===== src/rtl/rx_sft_if.sv =====
// UART receive shifter bus: serial line, oversample strobe and RX FIFO write side.
interface rx_sft_if #(
  parameter int unsigned DATA_W = 8
);

  logic              ena;
  logic              rxd;
  logic              rx_fifo_wfull;
  logic              rx_fifo_wen;
  logic [DATA_W-1:0] rx_fifo_wdata;
  logic              frm_err;
  logic              ovf_err;
  logic              work;

  // Receiver side: consumes line and strobe, writes the FIFO and raises flags.
  modport master (
    input  ena,
    input  rxd,
    input  rx_fifo_wfull,
    output rx_fifo_wen,
    output rx_fifo_wdata,
    output frm_err,
    output ovf_err,
    output work
  );

  // Environment side: drives line, strobe and FIFO status, observes results.
  modport slave (
    output ena,
    output rxd,
    output rx_fifo_wfull,
    input  rx_fifo_wen,
    input  rx_fifo_wdata,
    input  frm_err,
    input  ovf_err,
    input  work
  );

endinterface


===== src/rtl/rx_sft.sv =====
// UART 8N1 receive shifter: 16x oversampling, start-bit qualification,
// 3-sample majority vote per bit, pushes good bytes into the RX FIFO.
module rx_sft #(
  parameter int unsigned OVS    = 16,
  parameter int unsigned DATA_W = 8
) (
  input  logic     clk,
  input  logic     rst,
  rx_sft_if.master bus
);

  localparam int unsigned SUB_W = $clog2(OVS);
  localparam int unsigned BIT_W = $clog2(DATA_W);

  localparam logic [SUB_W-1:0] SUB_SMP0 = SUB_W'(6);
  localparam logic [SUB_W-1:0] SUB_SMP1 = SUB_W'(7);
  localparam logic [SUB_W-1:0] SUB_VOTE = SUB_W'(8);
  localparam logic [SUB_W-1:0] SUB_LAST = SUB_W'(OVS - 1);
  localparam logic [BIT_W-1:0] BIT_LAST = BIT_W'(DATA_W - 1);

  typedef enum logic [2:0] {
    IDLE  = 3'd0,
    START = 3'd1,
    DATA  = 3'd2,
    STOP  = 3'd3,
    BRK   = 3'd4
  } state_e;

  state_e              state_q, state_d;
  logic                rxd_m_q, rxd_s_q;
  logic [SUB_W-1:0]    sub_cnt_q, sub_cnt_d;
  logic [BIT_W-1:0]    bit_cnt_q, bit_cnt_d;
  logic [1:0]          smp_q, smp_d;
  logic [DATA_W-1:0]   sr_q, sr_d;
  logic [DATA_W-1:0]   wdata_q, wdata_d;
  logic                wen_q, wen_d;
  logic                frm_q, frm_d;
  logic                ovf_q, ovf_d;
  logic                work_q, work_d;
  logic                vote_c;

  // Two-flop synchroniser for the asynchronous serial line (idles high).
  always_ff @(posedge clk or negedge rst) begin
    if (!rst) begin
      rxd_m_q <= 1'b1;
      rxd_s_q <= 1'b1;
    end else begin
      rxd_m_q <= bus.rxd;
      rxd_s_q <= rxd_m_q;
    end
  end

  // Majority of the samples at sub_cnt 6, 7 and the live sample at 8.
  assign vote_c = (smp_q[0] & smp_q[1]) | (smp_q[0] & rxd_s_q) | (smp_q[1] & rxd_s_q);

  // State, counters, shift register and registered outputs.
  always_ff @(posedge clk or negedge rst) begin
    if (!rst) begin
      state_q   <= IDLE;
      sub_cnt_q <= '0;
      bit_cnt_q <= '0;
      smp_q     <= '0;
      sr_q      <= '0;
      wdata_q   <= '0;
      wen_q     <= 1'b0;
      frm_q     <= 1'b0;
      ovf_q     <= 1'b0;
      work_q    <= 1'b0;
    end else begin
      state_q   <= state_d;
      sub_cnt_q <= sub_cnt_d;
      bit_cnt_q <= bit_cnt_d;
      smp_q     <= smp_d;
      sr_q      <= sr_d;
      wdata_q   <= wdata_d;
      wen_q     <= wen_d;
      frm_q     <= frm_d;
      ovf_q     <= ovf_d;
      work_q    <= work_d;
    end
  end

  // Next-state logic; everything advances only on ena ticks. sub_cnt_q holds
  // the bit-phase of the next ena tick, so the start-detect tick is phase 0
  // and the stop-bit decision lands 152 ticks after it.
  always_comb begin
    state_d   = state_q;
    sub_cnt_d = sub_cnt_q;
    bit_cnt_d = bit_cnt_q;
    smp_d     = smp_q;
    sr_d      = sr_q;
    wdata_d   = wdata_q;
    wen_d     = 1'b0;
    frm_d     = 1'b0;
    ovf_d     = 1'b0;
    work_d    = work_q;

    if (bus.ena) begin
      sub_cnt_d = sub_cnt_q + SUB_W'(1);
      if (sub_cnt_q == SUB_SMP0) smp_d[0] = rxd_s_q;
      if (sub_cnt_q == SUB_SMP1) smp_d[1] = rxd_s_q;

      case (state_q)
        IDLE: begin
          sub_cnt_d = '0;
          if (!rxd_s_q) begin
            state_d   = START;
            sub_cnt_d = SUB_W'(1);
            work_d    = 1'b1;
          end
        end
        START: begin
          if (sub_cnt_q == SUB_VOTE && vote_c) begin
            state_d = IDLE;
            work_d  = 1'b0;
          end else if (sub_cnt_q == SUB_LAST) begin
            state_d   = DATA;
            bit_cnt_d = '0;
          end
        end
        DATA: begin
          if (sub_cnt_q == SUB_VOTE) sr_d = {vote_c, sr_q[DATA_W-1:1]};
          if (sub_cnt_q == SUB_LAST) begin
            if (bit_cnt_q == BIT_LAST) state_d = STOP;
            else bit_cnt_d = bit_cnt_q + BIT_W'(1);
          end
        end
        STOP: begin
          // Leaving at mid-stop lets the next start edge arrive half a bit early.
          if (sub_cnt_q == SUB_VOTE) begin
            if (vote_c) begin
              state_d = IDLE;
              work_d  = 1'b0;
              if (!bus.rx_fifo_wfull) begin
                wdata_d = sr_q;
                wen_d   = 1'b1;
              end else begin
                ovf_d = 1'b1;
              end
            end else begin
              frm_d   = 1'b1;
              state_d = BRK;
            end
          end
        end
        BRK: begin
          // Hold off re-triggering until the line returns high.
          if (rxd_s_q) begin
            state_d = IDLE;
            work_d  = 1'b0;
          end
        end
        default: begin
          state_d = IDLE;
          work_d  = 1'b0;
        end
      endcase
    end
  end

  assign bus.rx_fifo_wen   = wen_q;
  assign bus.rx_fifo_wdata = wdata_q;
  assign bus.frm_err       = frm_q;
  assign bus.ovf_err       = ovf_q;
  assign bus.work          = work_q;

endmodule


===== src/flat_wrapper.sv =====
// flat-port wrapper written by rule: the top's interface ports become plain ports
module rx_sft_flat 
#(
  parameter int unsigned OVS    = 16,
  parameter int unsigned DATA_W = 8
)
  (clk, rst, bus_ena, bus_rxd, bus_rx_fifo_wfull, bus_rx_fifo_wen, bus_rx_fifo_wdata, bus_frm_err, bus_ovf_err, bus_work);
  rx_sft_if #(.DATA_W(DATA_W)) bus_i ();
  input  logic clk;
  input  logic rst;
  input wire logic [$bits(bus_i.ena)-1:0] bus_ena;
  input wire logic [$bits(bus_i.rxd)-1:0] bus_rxd;
  input wire logic [$bits(bus_i.rx_fifo_wfull)-1:0] bus_rx_fifo_wfull;
  output wire logic [$bits(bus_i.rx_fifo_wen)-1:0] bus_rx_fifo_wen;
  output wire logic [$bits(bus_i.rx_fifo_wdata)-1:0] bus_rx_fifo_wdata;
  output wire logic [$bits(bus_i.frm_err)-1:0] bus_frm_err;
  output wire logic [$bits(bus_i.ovf_err)-1:0] bus_ovf_err;
  output wire logic [$bits(bus_i.work)-1:0] bus_work;
  assign bus_i.ena = bus_ena;
  assign bus_i.rxd = bus_rxd;
  assign bus_i.rx_fifo_wfull = bus_rx_fifo_wfull;
  assign bus_rx_fifo_wen = bus_i.rx_fifo_wen;
  assign bus_rx_fifo_wdata = bus_i.rx_fifo_wdata;
  assign bus_frm_err = bus_i.frm_err;
  assign bus_ovf_err = bus_i.ovf_err;
  assign bus_work = bus_i.work;
  rx_sft #(.OVS(OVS), .DATA_W(DATA_W)) u_core (.clk(clk), .rst(rst), .bus(bus_i));
endmodule

===== config.mk =====
export PLATFORM = asap7
export DESIGN_NAME = rx_sft_flat
export DESIGN_NICKNAME = d
export VERILOG_FILES = /design/src/rtl/rx_sft_if.sv /design/src/rtl/rx_sft.sv /design/src/flat_wrapper.sv
export SDC_FILE = /design/constraint.sdc
export NUM_CORES = 1
export LEC_CHECK = 0
export BUFFER_PORTS_ARGS = -buffer_cell BUFx2_ASAP7_75t_R
export CAP_MARGIN = 5
export CORE_MARGIN = 0.75
export CORE_UTILIZATION = 53
export CORNER = BC
export CTS_CLUSTER_DIAMETER = 50
export CTS_CLUSTER_SIZE = 14
export DETAILED_ROUTE_END_ITERATION = 12
export GPL_TIMING_DRIVEN = 1
export PLACE_DENSITY = 0.77
export SKIP_LAST_GASP = 1
export SLEW_MARGIN = 20
export SYNTH_ARGS = -nofsm -noshare
export SYNTH_HDL_FRONTEND = slang
export SYNTH_SLANG_ARGS = --single-unit

===== constraint.sdc =====
# times in ps, capacitances in fF
create_clock -name clk -period 200 [get_ports clk]
set_clock_uncertainty 15 [all_clocks]
set_input_delay 60 -clock clk [delete_from_list [all_inputs] [get_ports clk]]
set_output_delay 60 -clock clk [all_outputs]
set_load 1 [all_outputs]

Word-level counts from Yosys, hierarchy flattened. Index checks and enable logic that the tools add are counted.

Register bits after elaboration: 34. Input bits: 5. Output and inout port bits: 12. Logic and storage cells: 88.

Add/sub/neg operators: 2. Equality and inequality tests: 20. Multiplexer cells: 36. Bitwise gates (word level): 7. Reductions and logical operators: 10.

Operators by type and width (count): 3-bit two-way mux (12); 1-bit two-way mux (20); 3-bit case mux with 5 select lines (1); 2-bit by 1-bit != test with 1-bit output, second input constant (7); 7-bit AND reduction (2); 4-bit by 3-bit equality test with 1-bit output, second input constant (2); 4-bit equality test, second input constant (2); 3-bit by 2-bit equality test with 1-bit output, second input constant (2); 3-bit equality test, second input constant (2); 2-bit != test, second input constant (3); 3-bit case mux with 2 select lines (1); 6-bit AND reduction (1); 1-bit case mux with 5 select lines (1); 5-bit AND reduction (1); 4-bit by 1-bit adder with 4-bit output, second input constant (1); 4-bit two-way mux (1); 2-bit AND reduction (2); 3-bit by 1-bit adder with 3-bit output, second input constant (1); 1-bit AND (3); 3-bit by 1-bit equality test with 1-bit output, second input constant (1); 3-bit zero test (1); 3-bit by 1-bit != test with 1-bit output, second input constant (1); 3-bit AND reduction (1); 1-bit inverter (2); 3 further kinds (4).

Depth between registers and ports, before layout. Gate-level depths: netlist of the first run.

Depth after elaboration: 7. Gate-level depth with buffers: 7. Mapped depth without buffers: 5.

Least setup slack after synthesis of the first run. OpenSTA, ideal clock, no wires.

Kind: reg-to-reg. Start: register u_core.sub_cnt_q[0]. End: register u_core.sr_q[7]. Setup time: 14.7 ps. Arrival: 173.5 ps. Data required time: 170.3 ps. Path slack: -3.1 ps. Stages on the path, launching flop included: 7. Path buffers: 1. Clock period less this slack: 203.1 ps. Cells stage by stage: DFFASRHQNx1 -> INVx2 -> OR4x2 -> OR3x1 -> BUFx2 -> NAND2x1 -> OA21x2.

Cells in the longest elaborated chain, start to end: 2.

Ends and longest elaborated chain: start: declaration (RTL line rx_sft.sv:31) `logic [SUB_W-1:0] sub_cnt_q, sub_cnt_d;`; start signal: assignment (RTL line rx_sft.sv:71) `sub_cnt_q <= sub_cnt_d;`; 4-bit equality test (RTL line rx_sft.sv:122) `if (sub_cnt_q == SUB_VOTE) sr_d = {vote_c, sr_q[DATA_W-1:1]};`; 3-bit AND reduction (no line); end signal: assignment (RTL line rx_sft.sv:74) `sr_q <= sr_d;`; end: declaration (RTL line rx_sft.sv:34) `logic [DATA_W-1:0] sr_q, sr_d;`.

No other way between the ends. A chain may end at the register's enable or synchronous reset.

Worst setup path after layout of the first run.
Start: register u_core.state_q[2]. End: register u_core.sr_q[2].

Cells in the longest elaborated chain, start to end: 2.

Ends and longest elaborated chain: start: declaration (RTL line rx_sft.sv:29) `state_e state_q, state_d;`; start signal: assignment (RTL line rx_sft.sv:70) `state_q <= state_d;`; 3-bit by 2-bit equality test with 1-bit output (RTL line rx_sft.sv:103) `case (state_q)`; 3-bit AND reduction (no line).

No other way between the ends.

==> results of run 1 <==
## per-stage QoR
step / hold WS [ps] / cells / total power [mW]
floorplan: 15.8 / 198 / 0.519
global placement: 16.9 / 271 / 0.574
detailed placement: 17.6 / 271 / 0.580
CTS: 3.72 / 279 / 0.755
global route: 0.943 / 282 / 0.786
finish: 3.62 / 282 / 0.759
## state kept, by name, summed over array words and instances, names as in the netlist
name	cells
u_core.sr_q	8
u_core.smp_q	2
u_core.bus.frm_err	1
u_core.state_q	3
u_core.bus.rx_fifo_wen	1
u_core.bus.rx_fifo_wdata	8
u_core.rxd_s_q	1
u_core.rxd_m_q	1
u_core.bus.work	1
u_core.bit_cnt_q	3
u_core.sub_cnt_q	4
u_core.bus.ovf_err	1
## per-layer routing
layer / vias up / GRT usage [%] / share of wire (%)
M6: 0 / 0 / 0
M5: 0 / 2.84 / 1.9
M2: 915 / 16.4 / 35
M3: 88 / 16.3 / 53
M4: 12 / 2.40 / 9.2
M1: 648 / - / -
M7: - / 0 / 0
## Yosys cell counts
library cell  instances
DFFASRHQNx1          34
INVx1                22
AND2x2               14
NAND2x1              13
OA21x2               12
AOI21x1              11
AO21x1                8
OR3x1                 5
AND4x2                4
NOR2x1                4
INVx2                 3
OAI21x1               3
AND3x1                2
AOI22x1               2
BUFx3                 2
BUFx6f                2
OA211x2               2
OAI22x1               2
OR4x2                 2
XOR2x2                2
AND3x2                1
AND5x1                1
AND5x2                1
AO221x1               1
AOI221x1              1
BUFx12f               1
BUFx2                 1
BUFx4f                1
MAJx2                 1
NAND2x2               1
NAND3x1               1
NOR3x1                1
OA31x2                1
OR2x2                 1
OR4x1                 1
TIEHIx1               1
## kinds of logic (layout without fill, tap and decap cells)
kind of cell / count (synthesis) / count (layout) / synth area share, %
and+or+nand+nor: 52 / 53 / 20.3
AOI/OAI and AO/OA: 43 / 43 / 19.3
DFF: 34 / 34 / 50.4
buffers and inverters: 32 / 65 / 8.04
xor gates and xnor gates: 2 / 2 / 1.25
adders and majority gates: 1 / 1 / 0.513
other: 1 / 34 / 0.171
## area by class of cell
cell class	count	area [µm²]	area share, %
Sequential cell	34	12.9	41.1
Multi-Input combinational cell	99	10.9	34.8
Tap cell	50	1.46	4.65
Inverter	25	1.14	3.63
Clock buffer	8	0.846	2.70
Tie cell	34	1.49	4.75
Timing Repair Buffer	32	2.62	8.38
## worst min-delay path by stage
stage,startpoint,to,cells past startpoint
after detailed placement,u_core.rxd_m_q,u_core.rxd_s_q,1
after global routing,bus_rxd,u_core.rxd_m_q,1
after floorplan,u_core.rxd_m_q,u_core.rxd_s_q,1
after global placement,u_core.rxd_m_q,u_core.rxd_s_q,1
final,bus_rxd,u_core.rxd_m_q,1
after CTS,bus_rxd,u_core.rxd_m_q,1
## repair_timing
item / in CTS / in global routing
gates cloned: 0 / 1
hold endpoints to repair: 0 / 0
pin swaps: 1 / 1
gates resized for setup: 0 / 2
setup endpoints to repair: 5 / 11
setup buffers: 0 / 2
## power by group through the flow
stage	sequential (mW)	clock [mW]	combinational (mW)
2_1_floorplan	0.302	0	0.217
3_3_place_gp	0.298	0	0.275
3_5_place_dp	0.299	0	0.281
4_1_cts	0.293	0.180	0.283
5_1_grt	0.296	0.189	0.301
6_report	0.293	0.179	0.288
==> results.tsv, run 1 <==
stage	metric	value	unit
status	outcome	complete, no violations	
timing	final setup vio count	0	
final_layout	Inserted Diodes	0	
floorplan	core area	46.7	µm²
timing	Fmax achieved	5040	MHz
floorplan	Die X	8.45	µm
timing	Final Hold Fails	0	
drt	M4 Routed Length	39	µm
drt	DR pass1 iterations	2	
drt	1st-iter DRT viols	3	
setup_path	CP startpoint	u_core.state_q[2]	
hold_path	Hold WC Path Type	in -> reg	
setup_path	critical path launch point type	flop	
setup_path	setup slack on the worst flop-to-flop path	1	ps
final_layout	Layout Nets	236	
grt	first-pass GRT wire length	684	µm
synthesis	Post-Syn Area	25.6	µm²
synthesis	syn avg cell area	0.155	µm²
placement	DP Area	30.0	µm²
synthesis	Synth area leaders	DFFASRHQNx1, AOI21x1, AND2x2	
timing	Worst Tran Pin Value	76.2	ps
pwr	clock share of power	23.6	%
clock_network	worst skew pair latency	38	ps
synthesis	register area share after synthesis	50.4	%
setup_path	Critical-path top delay cell	DFFASRHQNx1	
drt	Vias per Instance	5.90	
final_layout	P&R area growth vs syn	22.5	%
pwr	Reg power frac	38.5	%
synthesis	Synthesis Warnings	1	
setup_path	worst reg2reg path startpoint	u_core.state_q[2]	
setup_path	Crit path top cell by count	BUFx3	
setup_path	Max FO, Critical Path	7	
final_layout	Final Util	67.2	%
placement	gpl congestion	0.533	
timing	Final Max Slew Viols	0	
setup_path	Req. time, crit path	209	ps
floorplan	Boundary Pins	17	
final_layout	FILL cells	219	
pwr	Switch Pwr	0.275	mW
drt	M3 wire len	224	µm
grt	All-Layer GR Usage	7.76	%
synthesis	Synth Register Bits	34	
timing	Fin Setup TNS	0	ps
placement	dpl hpwl	313	µm
setup_path	WP data arrival	207	ps
timing	final worst setup slack	1.41	ps
floorplan	Initial Util	54.8	%
setup_path	critical path depth	6	
pwr	Worst VDD drop	4740	µV
pwr	Pint	0.484	mW
clock_network	CTS tree	done	
clock_network	Clk pin slew, worst setup/hold paths	23	ps
timing	fin crit period	199	ps
final_layout	share of cells above drive strength 1	37.5	%
setup_path	CP delay by family, top	simple AND/OR/NAND/NOR gates	
grt	largest net degree at the start of global routing	22	
setup_path	RR Endpoint	u_core.sr_q[2]	
setup_path	crit path cell chain	BUFx3, NAND2x1, OR2x2, OR3x1, BUFx3, AOI21x1	
final_layout	most frequent cells in the layout	DFFASRHQNx1, TIEHIx1, INVx1, BUFx2, BUFx3	
drt	Routed WL per cell	1.50	µm
grt	global route total overflow	0	
synthesis	Synth top area share	50.4	%
drt	WL final	422	µm
drt	antenna violation net count after detailed routing	0	
setup_path	critical path class	reg -> reg	
synthesis	Cells after Synth	165	
clock_network	Post-CTS Hold Fix Bufs	0	
synthesis	top cell type by total area after synthesis	DFFASRHQNx1	
drt	DR DRC count	0	
setup_path	CP max stage delay	54	ps
pwr	sw frac	36.3	%
placement	pre-CTS setup slack	3.20	ps
pwr	pwr/cell area	24200	mW/mm²
setup_path	depth of the worst register-to-register path	6	
floorplan	Die Ht	8.45	µm
final_layout	post-route design area	31.3	µm²
pwr	Leak Pwr	16.0	nW
clock_network	cts bufs inserted	5	
timing	Period Utilization, post-route	99.3	%
timing	RSZ-0062 raised after global routing	yes	
setup_path	nature of the critical path endpoint	flop	
floorplan	Cell Rows	25	
floorplan	Die ar.	71.3	µm²
clock_network	CTS root buffer	BUFx2	
drt	wire length on M2	149	µm
clock_network	CTS Sinks	34	
setup_path	WP buf/inv	2	
grt	vias in the first global route	1592	
clock_network	CTS H-tree depth	2	
drt	DR vias	1663	
setup_path	crit path to	u_core.sr_q[2]	
synthesis	Netlist cell types	36	
job	max cap viols	0	
timing	Max-slew headroom	76.2	%
clock_network	Max Root-Sink Buffers	2	
pwr	combinational power share	37.9	%
placement	number of buffers added on ports	16	
Power figures use the tool's default switching activity.
==> run 2: changes to the inputs <==
--- a/config.mk
+++ b/config.mk
@@ -8,13 +8,14 @@
 export BUFFER_PORTS_ARGS = -buffer_cell BUFx2_ASAP7_75t_R
 export CAP_MARGIN = 5
 export CORE_MARGIN = 0.75
-export CORE_UTILIZATION = 53
+export CORE_UTILIZATION = 55
 export CORNER = BC
+export CTS_BUF_LIST = BUFx2_ASAP7_75t_R
 export CTS_CLUSTER_DIAMETER = 50
 export CTS_CLUSTER_SIZE = 14
 export DETAILED_ROUTE_END_ITERATION = 12
 export GPL_TIMING_DRIVEN = 1
-export PLACE_DENSITY = 0.77
+export PLACE_DENSITY = 0.79
 export SKIP_LAST_GASP = 1
 export SLEW_MARGIN = 20
 export SYNTH_ARGS = -nofsm -noshare
==> results.tsv, run 2 (synthesis gave the netlist of run 1 again) <==
stage	metric	value	unit
setup_path	Crit path top cell by count	BUFx3	
pwr	Worst VDD drop	5960	µV
placement	DP Area	30.1	µm²
placement	dpl hpwl	313	µm
clock_network	CTS root buffer	BUFx2	
floorplan	Die X	8.32	µm
clock_network	CTS H-tree depth	2	
hold_path	Hold WC Path Type	in -> reg	
drt	DR DRC count	0	
grt	largest net degree at the start of global routing	24	
pwr	Design Power	0.711	mW
timing	RSZ-0062 raised after global routing	yes	
placement	pre-CTS setup slack	-3.12	ps
pwr	pwr/cell area	22700	mW/mm²
drt	WL final	410	µm
grt	first-pass GRT wire length	686	µm
drt	1st-iter DRT viols	20	
final_layout	Layout Nets	240	
final_layout	most frequent cells in the layout	DFFASRHQNx1, TIEHIx1, INVx1	
setup_path	CP max stage delay	57	ps
final_layout	Inserted Diodes	0	
timing	final worst setup slack	4.19	ps
placement	number of buffers added on ports	16	
floorplan	Die ar.	69.2	µm²
clock_network	worst skew pair latency	37	ps
final_layout	post-route design area	31.2	µm²
job	max cap viols	0	
timing	final setup vio count	0	
timing	Final Hold Fails	0	
timing	fin crit period	196	ps
placement	gpl congestion	0.555	
timing	Final Max Slew Viols	0	
timing	Max-slew headroom	74.7	%
floorplan	core area	45.9	µm²
grt	global route total overflow	0	
floorplan	Boundary Pins	17	
drt	Vias per Instance	5.98	
final_layout	P&R area growth vs syn	22.2	%
setup_path	crit path cell chain	BUFx3, NAND2x1, OR2x2, OR3x1, BUFx3, AOI21x1	
clock_network	CTS tree	done	
floorplan	Die Ht	8.32	µm
setup_path	nature of the critical path endpoint	flop	
floorplan	Initial Util	55.7	%
timing	Fmax achieved	5110	MHz
floorplan	Cell Rows	25	
clock_network	Clk pin slew, worst setup/hold paths	22	ps
timing	Period Utilization, post-route	97.9	%
pwr	Leak Pwr	16.3	nW
timing	Worst Tran Pin Value	81.0	ps
setup_path	Req. time, crit path	209	ps
drt	Routed WL per cell	1.43	µm
clock_network	Post-CTS Hold Fix Bufs	0	
setup_path	WP data arrival	205	ps
drt	DR vias	1711	
setup_path	Max FO, Critical Path	6	
drt	DR pass1 iterations	2	
grt	All-Layer GR Usage	7.94	%
clock_network	cts bufs inserted	5	
setup_path	critical path class	reg -> reg	
grt	vias in the first global route	1614	
clock_network	Max Root-Sink Buffers	2	
status	outcome	complete, no violations	
drt	antenna violation net count after detailed routing	0	
setup_path	critical path launch point type	flop	
setup_path	Critical-path top delay cell	DFFASRHQNx1	
final_layout	share of cells above drive strength 1	38.6	%
clock_network	CTS Sinks	34	
## run 2: stage by stage
step / util [%] / cells / hold WS [ps] / TNS (ps)
floorplan: - / 198 / 15.8 / 0
global placement: 65.5 / 272 / 16.7 / 0
detailed placement: 65.5 / 272 / 17.4 / -20.6
CTS: 67.1 / 282 / 3.28 / -2.98
global route: 68.0 / 286 / 1.24 / -2.37
finish: 68.0 / 286 / 4.26 / 0
## run 2: where the power goes
| group | total (mW) | switching [mW] | internal (mW) | leakage, nW |
|---|---|---|---|---|
| clock | 0.126 | 0.0859 | 0.0397 | 0.332 |
| sequential | 0.295 | 0.0405 | 0.255 | 3.86 |
| combinational | 0.290 | 0.151 | 0.139 | 12.1 |
| total | 0.711 | 0.278 | 0.433 | 16.3 |
## run 2: critical path, delay by kind of cell (launching register included)
kind,cells,cell delay [ps]
and+or+nand+nor,3,58
buffers and inverters,2,41
DFF,1,57
AOI/OAI and AO/OA,1,10
## run 2: area by class of cell
class / instances / area [µm²]
Sequential cell: 34 / 12.9
Fill cell: 221 / 14.7
Timing Repair Buffer: 37 / 3.12
Multi-Input combinational cell: 98 / 10.6
Tie cell: 34 / 1.49
Clock buffer: 5 / 0.365
Clock inverter: 3 / 0.190
Inverter: 25 / 1.14
Tap cell: 50 / 1.46
## run 2: metal layers
metal / vias up / global-route usage [%] / wire length (µm)
M5: 0 / 2.50 / 11
M3: 87 / 17.1 / 219
M7: - / 0 / 0
M2: 962 / 16.4 / 150
M1: 652 / - / -
M6: 0 / 0 / 0
M4: 10 / 2.57 / 29
## run 2: timing repair
action	in CTS	in global routing
setup buffers	2	4
endpoints found under the setup margin	9	18
gates resized for setup	0	1
pin swaps	1	4
## run 2: path summary, 6_finish.rpt
| kind | depth (start not counted) | from | endpoint | slack [ps] |
|---|---|---|---|---|
| max in group asynchronous | 2 | rst | u_core.bus.rx_fifo_wdata[4] | 104 |
| min in group asynchronous | 1 | rst | u_core.bus.rx_fifo_wdata[0] | 16 |
| max reg2reg | 6 | u_core.state_q[0] | u_core.sr_q[5] | 4 |
| min | 1 | bus_rxd | u_core.rxd_m_q | 4 |
| max | 6 | u_core.state_q[0] | u_core.sr_q[5] | 4 |
| min reg2reg | 1 | u_core.rxd_m_q | u_core.rxd_s_q | 17 |
==> run 3: changes to the inputs <==
--- a/config.mk
+++ b/config.mk
@@ -10,7 +10,7 @@
 export CORE_MARGIN = 0.75
 export CORE_UTILIZATION = 55
 export CORNER = BC
-export CTS_BUF_LIST = BUFx2_ASAP7_75t_R
+export CTS_BUF_LIST = BUFx8_ASAP7_75t_R
 export CTS_CLUSTER_DIAMETER = 50
 export CTS_CLUSTER_SIZE = 14
 export DETAILED_ROUTE_END_ITERATION = 12
==> results.tsv, run 3 (synthesis gave the netlist of run 1 again) <==
stage	metric	value	unit
status	outcome	complete, no violations	
floorplan	Initial Util	55.7	%
floorplan	Die ar.	69.2	µm²
drt	DR vias	1717	
setup_path	setup slack on the worst flop-to-flop path	5	ps
drt	Routed WL per cell	1.45	µm
timing	Fmax achieved	5120	MHz
drt	top sig layer	M5	
pwr	combinational power share	36.3	%
setup_path	critical path launch point type	flop	
grt	largest net degree at the start of global routing	24	
hold_path	Hold WC Path Type	in -> reg	
grt	vias in the first global route	1598	
pwr	Leak Pwr	16.5	nW
job	max cap viols	0	
drt	M4 Routed Length	29	µm
timing	fin crit period	195	ps
drt	DR DRC count	0	
drt	WL final	411	µm
clock_network	Clk pin slew, worst setup/hold paths	11	ps
drt	Vias per Instance	6.05	
floorplan	core area	45.9	µm²
pwr	pwr/cell area	25200	mW/mm²
final_layout	multi-input logic area	10.6	µm²
timing	Final Max Slew Viols	0	
clock_network	Max Root-Sink Buffers	2	
placement	DP Area	30.1	µm²
placement	dpl hpwl	313	µm
drt	1st-iter DRT viols	24	
final_layout	post-route design area	31.6	µm²
grt	All-Layer GR Usage	7.89	%
pwr	Pint	0.514	mW
final_layout	Inserted Diodes	0	
drt	M3 wire len	220	µm
timing	Fin Setup TNS	0	ps
drt	wire length on M2	149	µm
clock_network	worst skew pair latency	35	ps
final_layout	P&R area growth vs syn	23.5	%
clock_network	CTS root buffer	BUFx8	
final_layout	most frequent cells in the layout	DFFASRHQNx1, TIEHIx1, INVx1	
clock_network	CTS H-tree depth	2	
grt	global route total overflow	0	
final_layout	FILL cells	220	
drt	antenna violation net count after detailed routing	0	
final_layout	share of cells above drive strength 1	38.0	%
floorplan	Die Ht	8.32	µm
timing	final setup vio count	0	
timing	Final Hold Fails	0	
final_layout	Final Util	68.8	%
floorplan	Cell Rows	25	
final_layout	register area	12.9	µm²
setup_path	nature of the critical path endpoint	flop	
timing	Max-slew headroom	74.7	%
clock_network	cts bufs inserted	5	
timing	Period Utilization, post-route	97.6	%
grt	first-pass GRT wire length	680	µm
timing	Worst Tran Pin Value	81.1	ps
pwr	Switch Pwr	0.282	mW
timing	RSZ-0062 raised after global routing	no	
clock_network	CTS Sinks	34	
final_layout	Layout Nets	238	
pwr	sw frac	35.5	%
setup_path	critical path class	reg -> reg	
floorplan	Die X	8.32	µm
floorplan	Boundary Pins	17	
pwr	clock share of power	26.2	%
drt	DR pass1 iterations	2	
pwr	Reg power frac	37.5	%
setup_path	Req. time, crit path	207	ps
placement	number of buffers added on ports	16	
clock_network	CTS tree	done	
setup_path	Max FO, Critical Path	7	
placement	gpl congestion	0.555	
pwr	Worst VDD drop	7130	µV
clock_network	Post-CTS Hold Fix Bufs	0	
setup_path	WP data arrival	202	ps
run 3: power groups by stage:
stage                     sequential [mW]  clock [mW]  combinational, mW
after floorplan                     0.302           0              0.217
after global placement              0.301           0              0.272
after detailed placement            0.303           0              0.279
after CTS                           0.299       0.211              0.281
after global routing                0.301       0.221              0.302
final                               0.298       0.209              0.289
run 3: stage by stage:
stage	power, mW	setup WS (ps)	hold WS, ps	std cells
after global placement	0.573	0.165	16.7	272
after CTS	0.790	0.364	7.83	280
after floorplan	0.519	0.0832	15.8	198
after global routing	0.823	0.785	6.57	284
after detailed placement	0.582	-3.12	17.4	272
final	0.796	4.84	8.32	284
run 3: cell type report:
class	count	area share, %
repair buffers	35	9.33
multi-input cells	98	33.6
inverters	25	3.60
clock buffers	5	2.77
flip-flops and latches	34	40.8
well taps	50	4.62
tie cells	34	4.71
clock inverters	3	0.600
run 3: path summary, 6_finish.rpt:
check,from,end,cells past startpoint
hold reg to reg,u_core.rxd_m_q,u_core.rxd_s_q,1
setup / recovery,u_core.state_q[0],u_core.state_q[0],5
setup reg to reg,u_core.state_q[0],u_core.state_q[0],5
max in group asynchronous,rst,u_core.bus.rx_fifo_wdata[4],2
min in group asynchronous,rst,u_core.bus.rx_fifo_wdata[0],1
hold / removal,bus_rxd,u_core.rxd_m_q,1
run 3: layer usage:
| layer | track usage, % | vias to the layer above |
|---|---|---|
| M1 | - | 648 |
| M2 | 16.6 | 972 |
| M3 | 16.8 | 85 |
| M4 | 2.38 | 12 |
| M5 | 2.70 | 0 |
| M6 | 0 | 0 |
| M7 | 0 | - |
run 3: worst max-delay path: stages, from the launching register on:
cell         delay, ps
DFFASRHQNx1         56
XOR2x2              30
AND2x2              14
OA31x2              31
AOI221x1            19
OAI22x1             14
run 3: timing repair:
item                       4_1_cts  5_1_grt
pin swaps                        1        1
setup endpoints to repair        9        9
resized for setup                1        0
setup buffers                    0        4
